File: src/rtl/if_id_stage_reg.sv
// IF/ID stage register: PC/instruction with valid/ready, flush and stall counter.
// Define IF_ID_SKID_EN for a 2-entry skid buffer with a registered in_ready.
module if_id_stage_reg #(
  parameter int unsigned PC_WIDTH = 32,
  parameter int unsigned INSTR_WIDTH = 32,
  parameter logic [INSTR_WIDTH-1:0] NOP_INSTR = 32'h0000_0013,
  parameter int unsigned CNT_WIDTH = 16
) (
  input  logic                   clock,
  input  logic                   reset,
  input  logic                   in_valid,
  output logic                   in_ready,
  input  logic [PC_WIDTH-1:0]    in_pc,
  input  logic [INSTR_WIDTH-1:0] in_instr,
  input  logic                   flush,
  output logic                   out_valid,
  input  logic                   out_ready,
  output logic [PC_WIDTH-1:0]    out_pc,
  output logic [INSTR_WIDTH-1:0] out_instr,
  output logic [CNT_WIDTH-1:0]   stall_count
);

  typedef enum logic [1:0] {
    EMPTY = 2'd0,
    ONE   = 2'd1,
    TWO   = 2'd2
  } state_t;

  state_t state_q;
  state_t state_d;

  logic [PC_WIDTH-1:0]    main_pc_q;
  logic [INSTR_WIDTH-1:0] main_instr_q;
  logic [CNT_WIDTH-1:0]   cnt_q;

  logic accept;
  logic consume;
  logic go;
  logic stall;
  logic ld_main;
  logic ld_skid;
  logic skid2main;

  assign out_valid = (state_q != EMPTY);
  assign accept    = in_valid && in_ready;
  assign consume   = out_valid && out_ready;
  assign go        = !flush;
  assign stall     = out_valid && !out_ready && !flush;

  assign out_pc      = out_valid ? main_pc_q : '0;
  assign out_instr   = out_valid ? main_instr_q : NOP_INSTR;
  assign stall_count = cnt_q;

  always_comb begin
    state_d   = state_q;
    ld_main   = 1'b0;
    ld_skid   = 1'b0;
    skid2main = 1'b0;
    unique case (1'b1)
      flush: begin
        state_d = EMPTY;
      end
      go && (state_q == EMPTY) && accept: begin
        state_d = ONE;
        ld_main = 1'b1;
      end
      go && (state_q == ONE) && accept && consume: begin
        ld_main = 1'b1;
      end
`ifdef IF_ID_SKID_EN
      go && (state_q == ONE) && accept && !consume: begin
        state_d = TWO;
        ld_skid = 1'b1;
      end
      go && (state_q == TWO) && consume: begin
        state_d   = ONE;
        skid2main = 1'b1;
      end
`endif
      go && (state_q == ONE) && consume && !accept: begin
        state_d = EMPTY;
      end
      default: begin
      end
    endcase
  end

  always_ff @(posedge clock or negedge reset) begin
    if (!reset) begin
      state_q <= EMPTY;
    end else begin
      state_q <= state_d;
    end
  end

  always_ff @(posedge clock or negedge reset) begin
    if (!reset) begin
      cnt_q <= '0;
    end else if (stall && (cnt_q != '1)) begin
      cnt_q <= cnt_q + 1'b1;
    end
  end

`ifdef IF_ID_SKID_EN
  logic [PC_WIDTH-1:0]    skid_pc_q;
  logic [INSTR_WIDTH-1:0] skid_instr_q;
  logic                   ready_q;

  // Ready is a pure flop so decode back-pressure never reaches fetch combinationally.
  assign in_ready = ready_q;

  always_ff @(posedge clock or negedge reset) begin
    if (!reset) begin
      ready_q <= 1'b1;
    end else begin
      ready_q <= (state_d != TWO);
    end
  end

  always_ff @(posedge clock or negedge reset) begin
    if (!reset) begin
      main_pc_q    <= '0;
      main_instr_q <= NOP_INSTR;
      skid_pc_q    <= '0;
      skid_instr_q <= NOP_INSTR;
    end else begin
      if (ld_main) begin
        main_pc_q    <= in_pc;
        main_instr_q <= in_instr;
      end else if (skid2main) begin
        main_pc_q    <= skid_pc_q;
        main_instr_q <= skid_instr_q;
      end
      if (ld_skid) begin
        skid_pc_q    <= in_pc;
        skid_instr_q <= in_instr;
      end
    end
  end
`else
  assign in_ready = !out_valid || out_ready;

  always_ff @(posedge clock or negedge reset) begin
    if (!reset) begin
      main_pc_q    <= '0;
      main_instr_q <= NOP_INSTR;
    end else if (ld_main) begin
      main_pc_q    <= in_pc;
      main_instr_q <= in_instr;
    end
  end

  logic unused_skid;
  assign unused_skid = ld_skid | skid2main;
`endif

endmodule

File: config.mk
export PLATFORM = ihp-sg13g2
export DESIGN_NAME = if_id_stage_reg
export DESIGN_NICKNAME = d
export VERILOG_FILES = /design/src/rtl/if_id_stage_reg.sv
export SDC_FILE = /design/constraint.sdc
export NUM_CORES = 1
export LEC_CHECK = 0
export BUFFER_PORTS_ARGS = -buffer_cell sg13g2_buf_2
export CAP_MARGIN = 10
export CORE_MARGIN = 25
export CORE_UTILIZATION = 50
export DETAILED_ROUTE_END_ITERATION = 6
export PLACE_DENSITY = 0.8
export SKIP_LAST_GASP = 1
export SYNTH_ARGS = -nofsm -noshare
export SYNTH_HDL_FRONTEND = slang
export SYNTH_SLANG_ARGS = --single-unit
File: constraint.sdc
create_clock -name clock -period 1.3 [get_ports clock]
set_input_delay 0.065 -clock clock [delete_from_list [all_inputs] [get_ports clock]]
set_output_delay 0.065 -clock clock [all_outputs]
set_load 0.01 [all_outputs]
File: ihp-sg13g2_excerpts/config.mk
# Excerpt of ihp-sg13g2/config.mk
# The design's config.mk overrides what is set with ?=.
export DONT_USE_CELLS += \
sg13g2_lgcp_1 \
sg13g2_sighold \
sg13g2_slgcp_1 \
sg13g2_dfrbp_2
export IO_PLACER_V ?= Metal2
export IO_PLACER_H ?= Metal3
export MIN_ROUTING_LAYER    ?= Metal2
export MAX_ROUTING_LAYER    ?= Metal5
File: ihp-sg13g2_excerpts/tech.lef
# Excerpt of ihp-sg13g2/lef/sg13g2_tech.lef
LAYER Metal1
  TYPE ROUTING ;
  DIRECTION HORIZONTAL ;
  PITCH 0.42 ;
  WIDTH 0.16 ;
END Metal1
LAYER Metal2
  TYPE ROUTING ;
  DIRECTION VERTICAL ;
  PITCH 0.48 ;
  WIDTH 0.20 ;
END Metal2
LAYER Metal3
  TYPE ROUTING ;
  DIRECTION HORIZONTAL ;
  PITCH 0.42 ;
  WIDTH 0.20 ;
END Metal3
LAYER Metal4
  TYPE ROUTING ;
  DIRECTION VERTICAL ;
  PITCH 0.48 ;
  WIDTH 0.20 ;
END Metal4
LAYER Metal5
  TYPE ROUTING ;
  DIRECTION HORIZONTAL ;
  PITCH 0.42 ;
  WIDTH 0.20 ;
END Metal5
# Excerpt of ihp-sg13g2/lef/sg13g2_stdcell.lef
SITE CoreSite
  CLASS CORE ;
  SIZE 0.48 BY 3.78 ;
END CoreSite
File: ihp-sg13g2_excerpts/setRC.tcl
# Excerpt of ihp-sg13g2/setRC.tcl
# kohm/um and pF/um, for estimates until the routed wires are extracted.
set_layer_rc -layer Metal2 -resistance 2.53519E-03 -capacitance 1.69121E-04
set_layer_rc -layer Metal3 -resistance 1.54329E-03 -capacitance 1.82832E-04
set_layer_rc -layer Metal4 -resistance 6.31424E-04 -capacitance 1.66454E-04
set_layer_rc -layer Metal5 -resistance 6.84051E-04 -capacitance 8.57431E-05
set_wire_rc -signal -resistance 2.07259E-03 -capacitance 1.73072E-04
set_wire_rc -clock -resistance 2.48603E-03 -capacitance 1.44812E-04
File: ihp-sg13g2_excerpts/cells.lib
/* Excerpt of the cell library that the flow read, with its values unchanged. It holds, for a
   selection of cell families, the type with the most instances after synthesis of the first run.
   Some cells of the worst setup path after layout of the first run are included. Delay tables are
   given for some arcs of that path. Everything else is left out. */
/* ihp-sg13g2/lib/sg13g2_stdcell_typ_1p20V_25C.lib */
library (sg13g2_stdcell_typ_1p20V_25C) {
  delay_model : table_lookup;
  capacitive_load_unit (1,pf);
  leakage_power_unit : "1pW";
  time_unit : "1ns";
  voltage_unit : "1V";
  nom_temperature : 25;
  nom_voltage : 1.2;
  operating_conditions (sg13g2_stdcell_typ_1p20V_25C) {
    process : 1;
    temperature : 25;
    voltage : 1.2;
  }
  lu_table_template (TIMING_DELAY_7x7ds1) {
    variable_1 : input_net_transition;
    variable_2 : total_output_net_capacitance;
  }
  cell (sg13g2_a21oi_1) {
    area : 9.072;
    cell_leakage_power : 114.477;
    pin (Y) {
      direction : "output";
      function : "!((A1*A2)+B1)";
      max_capacitance : 0.3;
    }
    pin (A1) {
      direction : "input";
      capacitance : 0.00301392;
    }
    pin (A2) {
      direction : "input";
      capacitance : 0.00304949;
    }
    pin (B1) {
      direction : "input";
      capacitance : 0.00287829;
    }
  }
  cell (sg13g2_and2_1) {
    area : 9.072;
    cell_leakage_power : 137.61;
    pin (X) {
      direction : "output";
      function : "(A*B)";
      max_capacitance : 0.3;
      timing () {
        related_pin : "A";
        timing_sense : positive_unate;
        timing_type : combinational;
        cell_rise (TIMING_DELAY_7x7ds1) {
          index_1 ("0.0186, 0.0966, 0.174, 0.3294, 0.6408, 1.263, 2.5074");
          index_2 ("0.001, 0.0234, 0.039, 0.0648, 0.108, 0.18, 0.3");
          values ( \
            "0.0662975, 0.135082, 0.178785, 0.250414, 0.370133, 0.569514, 0.901405", \
            "0.0984872, 0.168245, 0.211872, 0.283658, 0.403311, 0.603293, 0.934841", \
            "0.119611, 0.190195, 0.234048, 0.305842, 0.425474, 0.624939, 0.957404", \
            "0.149466, 0.222967, 0.266575, 0.337999, 0.457728, 0.657588, 0.989787", \
            "0.189275, 0.270038, 0.31354, 0.384691, 0.503639, 0.703789, 1.03538", \
            "0.24278, 0.336912, 0.380839, 0.4522, 0.570777, 0.769751, 1.10164", \
            "0.314294, 0.430414, 0.478318, 0.550556, 0.670703, 0.870141, 1.2022" \
          );
        }
      }
    }
    pin (A) {
      direction : "input";
      capacitance : 0.00254256;
    }
    pin (B) {
      direction : "input";
      capacitance : 0.00253612;
    }
  }
  cell (sg13g2_buf_1) {
    area : 7.2576;
    cell_leakage_power : 110.317;
    pin (X) {
      direction : "output";
      function : "A";
      max_capacitance : 0.3;
    }
    pin (A) {
      direction : "input";
      capacitance : 0.00226339;
    }
  }
  cell (sg13g2_buf_4) {
    area : 14.5152;
    pin (X) {
      direction : "output";
      function : "A";
      max_capacitance : 1.2;
      timing () {
        related_pin : "A";
        timing_sense : positive_unate;
        timing_type : combinational;
        cell_rise (TIMING_DELAY_7x7ds1) {
          index_1 ("0.0186, 0.0966, 0.174, 0.3294, 0.6408, 1.263, 2.5074");
          index_2 ("0.001, 0.0936, 0.156, 0.2592, 0.432, 0.72, 1.2");
          values ( \
            "0.0708627, 0.146472, 0.190494, 0.262318, 0.382614, 0.582578, 0.915767", \
            "0.112562, 0.189354, 0.233147, 0.305124, 0.425221, 0.625319, 0.958699", \
            "0.142069, 0.221334, 0.264958, 0.336668, 0.456993, 0.657009, 0.989728", \
            "0.186016, 0.270647, 0.313167, 0.384914, 0.504516, 0.704125, 1.03711", \
            "0.250398, 0.343617, 0.387176, 0.458528, 0.576566, 0.774763, 1.10751", \
            "0.343592, 0.452729, 0.497676, 0.567669, 0.685707, 0.882699, 1.21466", \
            "0.476174, 0.609273, 0.659483, 0.731131, 0.84833, 1.04444, 1.3752" \
          );
        }
      }
    }
    pin (A) {
      direction : "input";
      capacitance : 0.00370215;
    }
  }
  cell (sg13g2_dfrbpq_1) {
    area : 48.9888;
    cell_leakage_power : 510.516;
    pin (Q) {
      direction : "output";
      function : "IQ";
      max_capacitance : 0.3;
      timing () {
        related_pin : "CLK";
        timing_sense : non_unate;
        timing_type : rising_edge;
        cell_rise (TIMING_DELAY_7x7ds1) {
          index_1 ("0.0186, 0.0966, 0.174, 0.3294, 0.6408, 1.263, 2.5074");
          index_2 ("0.001, 0.0234, 0.039, 0.0648, 0.108, 0.18, 0.3");
          values ( \
            "0.156312, 0.221556, 0.264872, 0.336742, 0.456284, 0.655461, 0.98727", \
            "0.193883, 0.259702, 0.303134, 0.374646, 0.494267, 0.693571, 1.02603", \
            "0.219552, 0.28525, 0.328671, 0.400172, 0.519756, 0.718981, 1.05283", \
            "0.258003, 0.323679, 0.367198, 0.438686, 0.558207, 0.75734, 1.0894", \
            "0.313349, 0.378983, 0.422406, 0.494019, 0.613563, 0.812697, 1.14462", \
            "0.389671, 0.455303, 0.498808, 0.570266, 0.689911, 0.889149, 1.22102", \
            "0.492522, 0.55849, 0.601935, 0.673454, 0.793027, 0.992345, 1.32417" \
          );
        }
      }
    }
    pin (CLK) {
      direction : "input";
      capacitance : 0.00276968;
    }
    pin (D) {
      direction : "input";
      capacitance : 0.00141962;
    }
    pin (RESET_B) {
      direction : "input";
      capacitance : 0.00508666;
    }
    ff (IQ,IQN) {
      clear : "RESET_B'";
      clocked_on : "CLK";
      next_state : "D";
    }
  }
  cell (sg13g2_mux2_1) {
    area : 18.144;
    cell_leakage_power : 246.339;
    pin (X) {
      direction : "output";
      function : "(!S*A0)+(S*A1)";
      max_capacitance : 0.3;
    }
    pin (A0) {
      direction : "input";
      capacitance : 0.00278055;
    }
    pin (A1) {
      direction : "input";
      capacitance : 0.00288461;
    }
    pin (S) {
      direction : "input";
      capacitance : 0.00505031;
    }
  }
}
# Use of the excerpt's cells after synthesis of the first run
# synth_cell_usage
lib_cell	n	total_area_um2
dfrbpq_1	81	3968.1
and2_1	68	616.9
mux2_1	64	1161.2
a21oi_1	8	72.6
buf_1	8	58.1
buf_4	3	43.5
other types (17)	57	589.7
total	289	6510.1

# Slew, load and delay along the final worst setup path of the first run
# With extracted wires. A load is pins plus wire; the timer also models wire resistance, so a delay can differ from the table's value at that load.
# layout_path_start
path_type	reg-to-output
launch_clk_at_ns	0.3249
# layout_arcs
lib_cell	arc	edge_in_out	wire_delay_in_ns	in_slew_ns	load_pF	cell_delay_ns	out_arrival_ns
dfrbpq_1	CLK -> Q	rise -> rise	0.0000	0.0341	0.0181	0.2137	0.5386
buf_4	A -> X	rise -> rise	0.0001	0.0814	0.0413	0.1370	0.6758
buf_2	A -> X	rise -> rise	0.0013	0.0575	0.0371	0.1299	0.8070
buf_2	A -> X	rise -> rise	0.0009	0.0849	0.0283	0.1301	0.9380
and2_1	A -> X	rise -> rise	0.0002	0.0682	0.0072	0.1061	1.0442
buf_2	A -> X	rise -> rise	0.0001	0.0426	0.0198	0.0963	1.1406
# layout_path_end
arrival_ns	1.1412
t_required_ns	1.2350
path_slack_ns	0.0938

==> results of run 1 <==
==> stage by stage <==
step | total power, mW | hold WS, ps | setup TNS (ps)
6_report | 6.45 | 96.0 | 0
5_1_grt | 6.69 | 84.2 | -15.2
4_1_cts | 6.46 | 80.3 | 0
3_5_place_dp | 4.71 | 198 | 0
3_3_place_gp | 4.68 | 196 | 0
2_1_floorplan | 4.33 | 118 | 0
==> how the worst max path moves through the flow <==
stage | start | end | cells after the start
6_report | state_q[0] | out_instr[7] | 5
5_1_grt | stall_count[13] | stall_count[1] | 4
4_1_cts | state_q[0] | out_instr[2] | 5
3_5_place_dp | stall_count[1] | stall_count[10] | 5
3_3_place_gp | stall_count[1] | stall_count[12] | 5
2_1_floorplan | stall_count[1] | stall_count[10] | 5
==> registers in the layout, summed over array words and instances, names as in the netlist <==
| register | cells |
|---|---|
| main_instr_q | 32 |
| state_q | 1 |
| stall_count | 16 |
| main_pc_q | 32 |
==> cells in the final DEF, fill, tap and decap left out <==
cell type	synthesis	final
inv_1	2	17
nor4_2	1	1
mux2_1	64	64
dfrbpq_1	81	81
o21ai_1	3	3
xnor2_1	7	7
a21oi_1	8	8
dlygate4sd3_1	0	67
xor2_1	1	1
buf_8	1	17
and2_1	68	68
nand4_1	6	6
nand2b_1	3	3
nor2_1	5	5
nor2b_1	1	1
nand2b_2	1	1
nand2_1	8	8
nor3_1	4	4
and4_1	3	3
buf_2	4	160
or2_1	2	2
buf_1	8	27
buf_4	3	3
nand3_1	5	5
==> power breakdown <==
group / switching, mW / internal, mW / total, mW
clock network: 0.663 / 0.961 / 1.62
logic: 0.336 / 0.533 / 0.869
registers: 0.147 / 3.81 / 3.96
total: 1.15 / 5.30 / 6.45
==> layout make-up <==
cell class / instances / share of cell area (%)
timing repair buffer: 257 / 29.1
clock buffer: 17 / 4.08
clock inverter: 15 / 0.849
multi-input combinational: 190 / 24.6
inverter: 2 / 0.113
sequential: 81 / 41.3
==> layer usage <==
layer   track usage (%)  vias to the layer above  routed length (µm)
Metal5                0                        -                   4
Metal3             12.9                       54                7230
Metal2             22.2                     1365                9420
Metal1                -                     1576                   -
Metal4                0                        2                 221
==> what timing repair did <==
item                       in CTS  in global routing
hold buffers                   67                  0
setup buffers                   0                  2
pin swaps                       0                  1
hold endpoints to repair       70                  0
gates resized for setup         2                  6
setup endpoints to repair      29                 33
==> logic make-up after synthesis <==
| kind of cell | after synthesis | synth area share (%) |
|---|---|---|
| compound gates | 11 | 1.53 |
| xor+xnor | 8 | 1.78 |
| simple gates | 107 | 15.2 |
| buf+inv | 18 | 2.65 |
| flops | 81 | 61.0 |
| mux | 64 | 17.8 |
==> worst max-delay path, cell delays in order (launching register included) <==
cell      delay (ps)
dfrbpq_1         210
buf_4            140
buf_2            130
buf_2            130
and2_1           110
buf_2            100
==> impl_metrics.yaml, run 1 <==
sta:
  maxSlewHeadroom_pct: 89.7
  fin_crit_ps: 1210
  finalClockSkew_ps: 3.05
  worst_pin_slew_ps: 257
  period_share_pct: 92.8
  rsz0062_at_grt: "yes"
  finalWorstSetupSlack_ps: 93.8
  final_max_slew_viol_count: 0
  final-setup-viol-count: 0
  fanout_violations: 1
  hold_viol: 0
  fmax_ghz: 0.829
logic_synthesis:
  synth_cells: 289
  yosys.cell_types.count: 23
  yosysTopAreaCell: "dfrbpq_1"
  yosysMostFrequentCell: "dfrbpq_1"
  synth_area_per_cell_um2: 22.5
  syn_area_um2: 6510
  synth_top_area_share_pct: 61.0
  synth.area.top_cells: "dfrbpq_1 61%, mux2_1 18%, and2_1 9.5%, xnor2_1 1.6%, a21oi_1 1.1%"
  synth_ff_type: "dfrbpq_1"
  synth-seq-cells: 81
  synth_common_cells: "81 x dfrbpq_1, 68 x and2_1, 64 x mux2_1"
  yosysWarnings: 1
  seq_area_frac_synth_pct: 61.0
  synth_nets: 358
layout:
  multi_input_area_um2: 2370
  drive_above_1_share_pct: 32.4
  post-route-util_pct: 77.4
  area_growth_pct: 47.7
  num-fill-cells: 466
  fin_nets: 618
  final_cell_area_um2: 9620
  antenna_cells: 0
  register_area_um2: 3970
  instances_no_fill: 562
pwr:
  vdd_drop_max_v: 0.00888
  p_per_area_nw_per_um2: 671
  leakage_nw: 272
critical_path:
  startpoint_type: "flop"
  end_kind: "output pin"
  rr_startpoint: "stall_count[13]"
  ff2ff_path_depth: 4
  worstPathArrival_ps: 1140
  crit_type: "reg -> out"
  rrSetupSlack_ps: 100
  r2r-end: "stall_count[1]"
  cp.required_ps: 1240
  crit_fanout: 8
clocking:
  clkTransAtPathRegs_ps: 30
  cts_sinks: 81
  cts_buffers: 17
  cts_tree: "built"
  clkLatencyLatePin_ps: 330
  htreeDepth: 4
  cts_root_buf: "buf_4"
  cts.path.max_buffers: 2
route:
  drc_errors: 0
  post_drt_wl_per_cell_um: 30.0
  detail-route-antenna-nets: 0
  firstDrtPassIters: 6
  drt_iter0_drc: 204
  vias_per_cell: 5.33
  wl_um: 16900
  via_count: 2997
job:
  cap_violations: 0
min_path:
  hold_path.class: "in -> reg"
  whs_path_depth: 4
  whs_endpoint: "stall_count[0]"
  hold_path_startpoint: "out_ready"
die:
  rows: 29
  start_util_pct: 52.4
  nWellTaps: 0
  dieArea_um2: 26900
  die_width_um: 164
  die_y_um: 164
  core_area_um2: 12400
  ios: 151
status:
  violations: "fanout limit"
  status: "complete, but fails checks"
placed_design:
  dp.final_hpwl_um: 12100
  dpl-instance-area_um2: 8020
  port_buffers: 150
  gp_congestion: 0.588
  pre_cts_ws_ps: 106
  post-place-cells: 461
global_route:
  track_usage_pct: 8.50
  grt_pass1_vias: 3269
  antenna_found_initial: 0
  grt_overflow: 0
  grt_max_degree: 17
  grt_pass1_wl_um: 24800
Power figures use the tool's default switching activity.
==> inputs of run 2 (changes only) <==
--- a/config.mk
+++ b/config.mk
@@ -5,11 +5,13 @@
 export SDC_FILE = /design/constraint.sdc
 export NUM_CORES = 1
 export LEC_CHECK = 0
+export ABC_CLOCK_PERIOD_IN_PS = 1300
 export BUFFER_PORTS_ARGS = -buffer_cell sg13g2_buf_2
 export CAP_MARGIN = 10
 export CORE_MARGIN = 25
 export CORE_UTILIZATION = 50
 export DETAILED_ROUTE_END_ITERATION = 6
+export MAX_ROUTING_LAYER = Metal4
 export PLACE_DENSITY = 0.8
 export SKIP_LAST_GASP = 1
 export SYNTH_ARGS = -nofsm -noshare
==> run 2 against run 1 <==
The run still ends with fanout limit unresolved. Final cell count unchanged. Die area unchanged. Setup slack improved by 6.7 ps. Sequential power about the same. Flip-flop and latch count unchanged. Largest power group unchanged. Highest routed layer is now Metal4.
==> impl_metrics.yaml, run 2 (synthesized netlist as in run 1, its figures left out) <==
layout:
  fin_nets: 618
  post-route-util_pct: 77.4
  final_cell_mix: "160 x buf_2, 81 x dfrbpq_1, 68 x and2_1"
  antenna_cells: 0
  area_growth_pct: 47.7
  instances_no_fill: 562
  layout_commonest_cell: "buf_2"
  drive_above_1_share_pct: 32.4
clocking:
  cts_sinks: 81
  htreeDepth: 4
  cts_tree: "built"
  cts.path.max_buffers: 2
  clkTransAtPathRegs_ps: 30
  cts_buffers: 17
  clkLatencyLatePin_ps: 330
  cts_root_buf: "buf_4"
sta:
  fmax_ghz: 0.834
  finalClockSkew_ps: 3.68
  final_max_slew_viol_count: 0
  maxSlewHeadroom_pct: 89.7
  final-setup-viol-count: 0
  fin_crit_ps: 1200
  period_share_pct: 92.3
  rsz0062_at_grt: "yes"
  hold_viol: 0
  fanout_violations: 1
  worst_pin_slew_ps: 258
  finalWorstSetupSlack_ps: 101
route:
  via_count: 3064
  detail-route-antenna-nets: 0
  drc_errors: 0
  metal3_length_um: 7300
  drt_iter0_drc: 213
  metal2Wirelength_um: 9260
  firstDrtPassIters: 4
  dr_wl_metal4_um: 318
  wl_um: 16900
  post_drt_wl_per_cell_um: 30.0
  vias_per_cell: 5.45
die:
  dieArea_um2: 26900
  die_width_um: 164
  start_util_pct: 52.4
  die_y_um: 164
  ios: 151
  core_area_um2: 12400
  nWellTaps: 0
  rows: 29
global_route:
  grt_overflow: 0
  grt_pass1_vias: 3295
  antenna_found_initial: 0
  track_usage_pct: 11.8
  grt_pass1_wl_um: 25000
  grt_max_degree: 17
pwr:
  finalPower_mw: 6.45
  vdd_drop_max_v: 0.00887
  leakage_nw: 272
  p_per_area_nw_per_um2: 671
placed_design:
  pre_cts_ws_ps: 106
  port_buffers: 150
  dp.final_hpwl_um: 12100
  post-place-cells: 461
  gp_congestion: 0.736
critical_path:
  startpoint_type: "flop"
  end_kind: "output pin"
  cp.required_ps: 1240
  crit_type: "reg -> out"
  worstPathArrival_ps: 1130
  crit_fanout: 8
min_path:
  hold_path.class: "in -> reg"
status:
  status: "complete, but fails checks"
  violations: "fanout limit"
job:
  cap_violations: 0
-- run 2: critical path, cell delays in order, from the launching register on --
cell      delay (ps)
dfrbpq_1         210
buf_4            140
buf_2            130
buf_2            130
and2_1           100
buf_2             90
-- run 2: power breakdown --
part	internal (mW)	switching [mW]	total (mW)
combinational	0.533	0.336	0.869
clock	0.961	0.667	1.63
sequential	3.81	0.147	3.95
-- run 2: timing repair --
| item | in CTS | in global routing |
|---|---|---|
| hold buffers | 67 | 0 |
| setup endpoints to repair | 29 | 33 |
| setup buffers | 0 | 2 |
| resized for setup | 2 | 6 |
| endpoints found under the hold margin | 70 | 0 |
| pin swaps | 0 | 1 |
-- run 2: final cells by class --
class / count / area, µm²
multi-input combinational: 190 / 2370
fill: 466 / 2800
clock inverter: 15 / 81.6
timing repair buffer: 257 / 2790
inverter: 2 / 10.9
clock buffer: 17 / 392
sequential: 81 / 3970
-- run 2: through the flow --
step           hold WS, ps  instance area [µm²]  TNS (ps)
2_1_floorplan          118                 6510         0
3_3_place_gp           196                 8020         0
4_1_cts               80.3                 9590         0
3_5_place_dp           198                 8020         0
5_1_grt               87.1                 9620     -13.2
6_report              92.4                 9620         0
-- run 2: final timing paths --
check,from,end,slack (ps),cells after the start
max,state_q[0],out_instr[7],100,5
min,out_ready,stall_count[0],90,4
max reg2reg,stall_count[13],stall_count[1],120,4
min reg2reg,stall_count[12],stall_count[12],310,1
max in group asynchronous,reset,main_pc_q[24],510,4
min in group asynchronous,reset,main_instr_q[4],360,2
-- run 2: routing by layer --
layer	track usage, %	part of all wire (%)	vias up
Metal3	13.0	43	53
Metal2	21.9	55	1432
Metal5	-	0	-
Metal4	0	1.9	0
Metal1	-	-	1579
==> inputs of run 3 (changes only) <==
--- a/config.mk
+++ b/config.mk
@@ -5,14 +5,14 @@
 export SDC_FILE = /design/constraint.sdc
 export NUM_CORES = 1
 export LEC_CHECK = 0
-export ABC_CLOCK_PERIOD_IN_PS = 1300
+export ABC_CLOCK_PERIOD_IN_PS = 1500
 export BUFFER_PORTS_ARGS = -buffer_cell sg13g2_buf_2
 export CAP_MARGIN = 10
 export CORE_MARGIN = 25
-export CORE_UTILIZATION = 50
+export CORE_UTILIZATION = 54
 export DETAILED_ROUTE_END_ITERATION = 6
 export MAX_ROUTING_LAYER = Metal4
-export PLACE_DENSITY = 0.8
+export PLACE_DENSITY = 0.86
 export SKIP_LAST_GASP = 1
 export SYNTH_ARGS = -nofsm -noshare
 export SYNTH_HDL_FRONTEND = slang
==> constraint.sdc (replaced) <==
create_clock -name clock -period 1.5 [get_ports clock]
set_input_delay 0.075 -clock clock [delete_from_list [all_inputs] [get_ports clock]]
set_output_delay 0.075 -clock clock [all_outputs]
set_load 0.01 [all_outputs]
==> run 3 against run 2 <==
The flow still finishes with violations (fanout limit). Via count rose by 3.6%. Sequential power shrank 13%. Clock-buffer cell count did not move. Highest routed layer unchanged. Flip-flop and latch count unchanged. Critical path type unchanged. Largest cell class unchanged. Critical endpoint is now out_pc[2]. Critical path depth is 1 higher. Largest power group unchanged.
==> impl_metrics.yaml, run 3 (synthesized netlist as in run 1, its figures left out) <==
status:
  status: "complete, but fails checks"
  violations: "fanout limit"
layout:
  post-route-util_pct: 83.4
  final_cell_mix: "159 x buf_2, 81 x dfrbpq_1, 68 x and2_1"
  register_area_um2: 3970
  area_growth_pct: 47.8
  final_cell_area_um2: 9620
  layout_commonest_cell: "buf_2"
  multi_input_area_um2: 2370
  instances_no_fill: 563
  fin_nets: 619
  antenna_cells: 0
  num-fill-cells: 374
  drive_above_1_share_pct: 32.0
global_route:
  grtUsagemetal4_pct: 0.122
  antenna_found_initial: 0
  grt_use_metal2_pct: 25.0
  grt.busiest_layer: "Metal2"
  grt_pass1_wl_um: 26600
  grt_pass1_vias: 3337
  metal3_usage_pct: 14.0
  track_usage_pct: 13.1
  grt_max_degree: 17
  grt_overflow: 0
critical_path:
  crit_family: "buffers and inverters"
  cp.required_ps: 1420
  end_kind: "output pin"
  worstPathArrival_ps: 1270
  crit_chain: "buf_2 > buf_2 > buf_1 > buf_2 > and2_1 > buf_2"
  crit_slowest_cell: "dfrbpq_1"
  crit_buf_inv: 5
  crit_start: "state_q[0]"
  startpoint_type: "flop"
  critPathMaxStageDelay_ps: 190
  crit_type: "reg -> out"
  rr_startpoint: "stall_count[1]"
  crit_path_frequent_cell: "buf_2"
  crit_fanout: 8
sta:
  hold_viol: 0
  fanout_violations: 1
  final_max_slew_viol_count: 0
  finalClockSkew_ps: 1.85
  fin_crit_ps: 1340
  worst_pin_slew_ps: 239
  tns_ps: 0
  maxSlewHeadroom_pct: 90.5
  period_share_pct: 89.7
  final-setup-viol-count: 0
  rsz0062_at_grt: "no"
  holdWs_ps: 103
  finalWorstSetupSlack_ps: 155
  fmax_ghz: 0.744
job:
  cap_violations: 0
placed_design:
  pre_cts_ws_ps: 286
  port_buffers: 150
  dp.final_hpwl_um: 12300
  post-place-cells: 464
  dpl-instance-area_um2: 8050
  gp_congestion: 0.729
die:
  start_util_pct: 56.5
  dieArea_um2: 25500
  ios: 151
  nWellTaps: 0
  die_width_um: 160
  core_area_um2: 11500
  rows: 28
  die_y_um: 160
route:
  metal2Wirelength_um: 10000
  post_drt_wl_per_cell_um: 32.1
  firstDrtPassIters: 4
  wl_um: 18100
  drc_errors: 0
  drt_iter0_drc: 238
  dr_wl_metal4_um: 343
  via_count: 3174
  metal3_length_um: 7730
  vias_per_cell: 5.64
  detail-route-antenna-nets: 0
clocking:
  cts_setup_buffers: 0
  clkTransAtPathRegs_ps: 30
  cts.path.max_buffers: 2
  clkLatencyLatePin_ps: 330
  cts_sinks: 81
  cts_tree: "built"
  htreeDepth: 4
  cts_root_buf: "buf_4"
  cts_buffers: 17
min_path:
  hold_path_startpoint: "out_ready"
  hold_path.class: "in -> reg"
pwr:
  vdd_drop_max_v: 0.00845
  p_per_area_nw_per_um2: 582
  leakage_nw: 218
  finalPower_mw: 5.60
-- run 3: worst paths after layout --
check	endpoint	slack (ps)	cells after the start
max in group asynchronous	main_pc_q[19]	630	4
hold reg to reg	stall_count[8]	300	1
setup / recovery	out_pc[2]	160	6
setup reg to reg	stall_count[14]	240	5
min in group asynchronous	main_instr_q[17]	360	2
hold / removal	stall_count[0]	100	4
-- run 3: metal layers --
layer | vias to the layer above | part of all wire, %
Metal4 | 0 | 1.9
Metal1 | 1578 | -
Metal5 | - | 0
Metal2 | 1536 | 55
Metal3 | 60 | 43
-- run 3: layout make-up --
type                            instances  area share, %
Sequential cell                        81           41.2
Clock inverter                         15          0.848
Timing Repair Buffer                  258           29.1
Inverter                                2          0.113
Multi-Input combinational cell        190           24.6
Clock buffer                           17           4.07
-- run 3: worst reg2reg max path, stage by stage, from the launching register on --
cell and delay, ps:
dfrbpq_1 220, nand3_1 180, nor4_2 200, buf_1 210
nand4_1 180, mux2_1 160
-- run 3: power breakdown --
part | switching (mW) | internal [mW] | total [mW]
Combinational | 0.304 | 0.463 | 0.767
Sequential | 0.133 | 3.30 | 3.43
Clock | 0.571 | 0.833 | 1.40
Total | 1.01 | 4.60 | 5.60
-- run 3: timing repair --
item	4_1_cts	5_1_grt
setup endpoints to repair	0	8
hold buffers	67	0
resized for setup	0	3
endpoints found under the hold margin	69	0
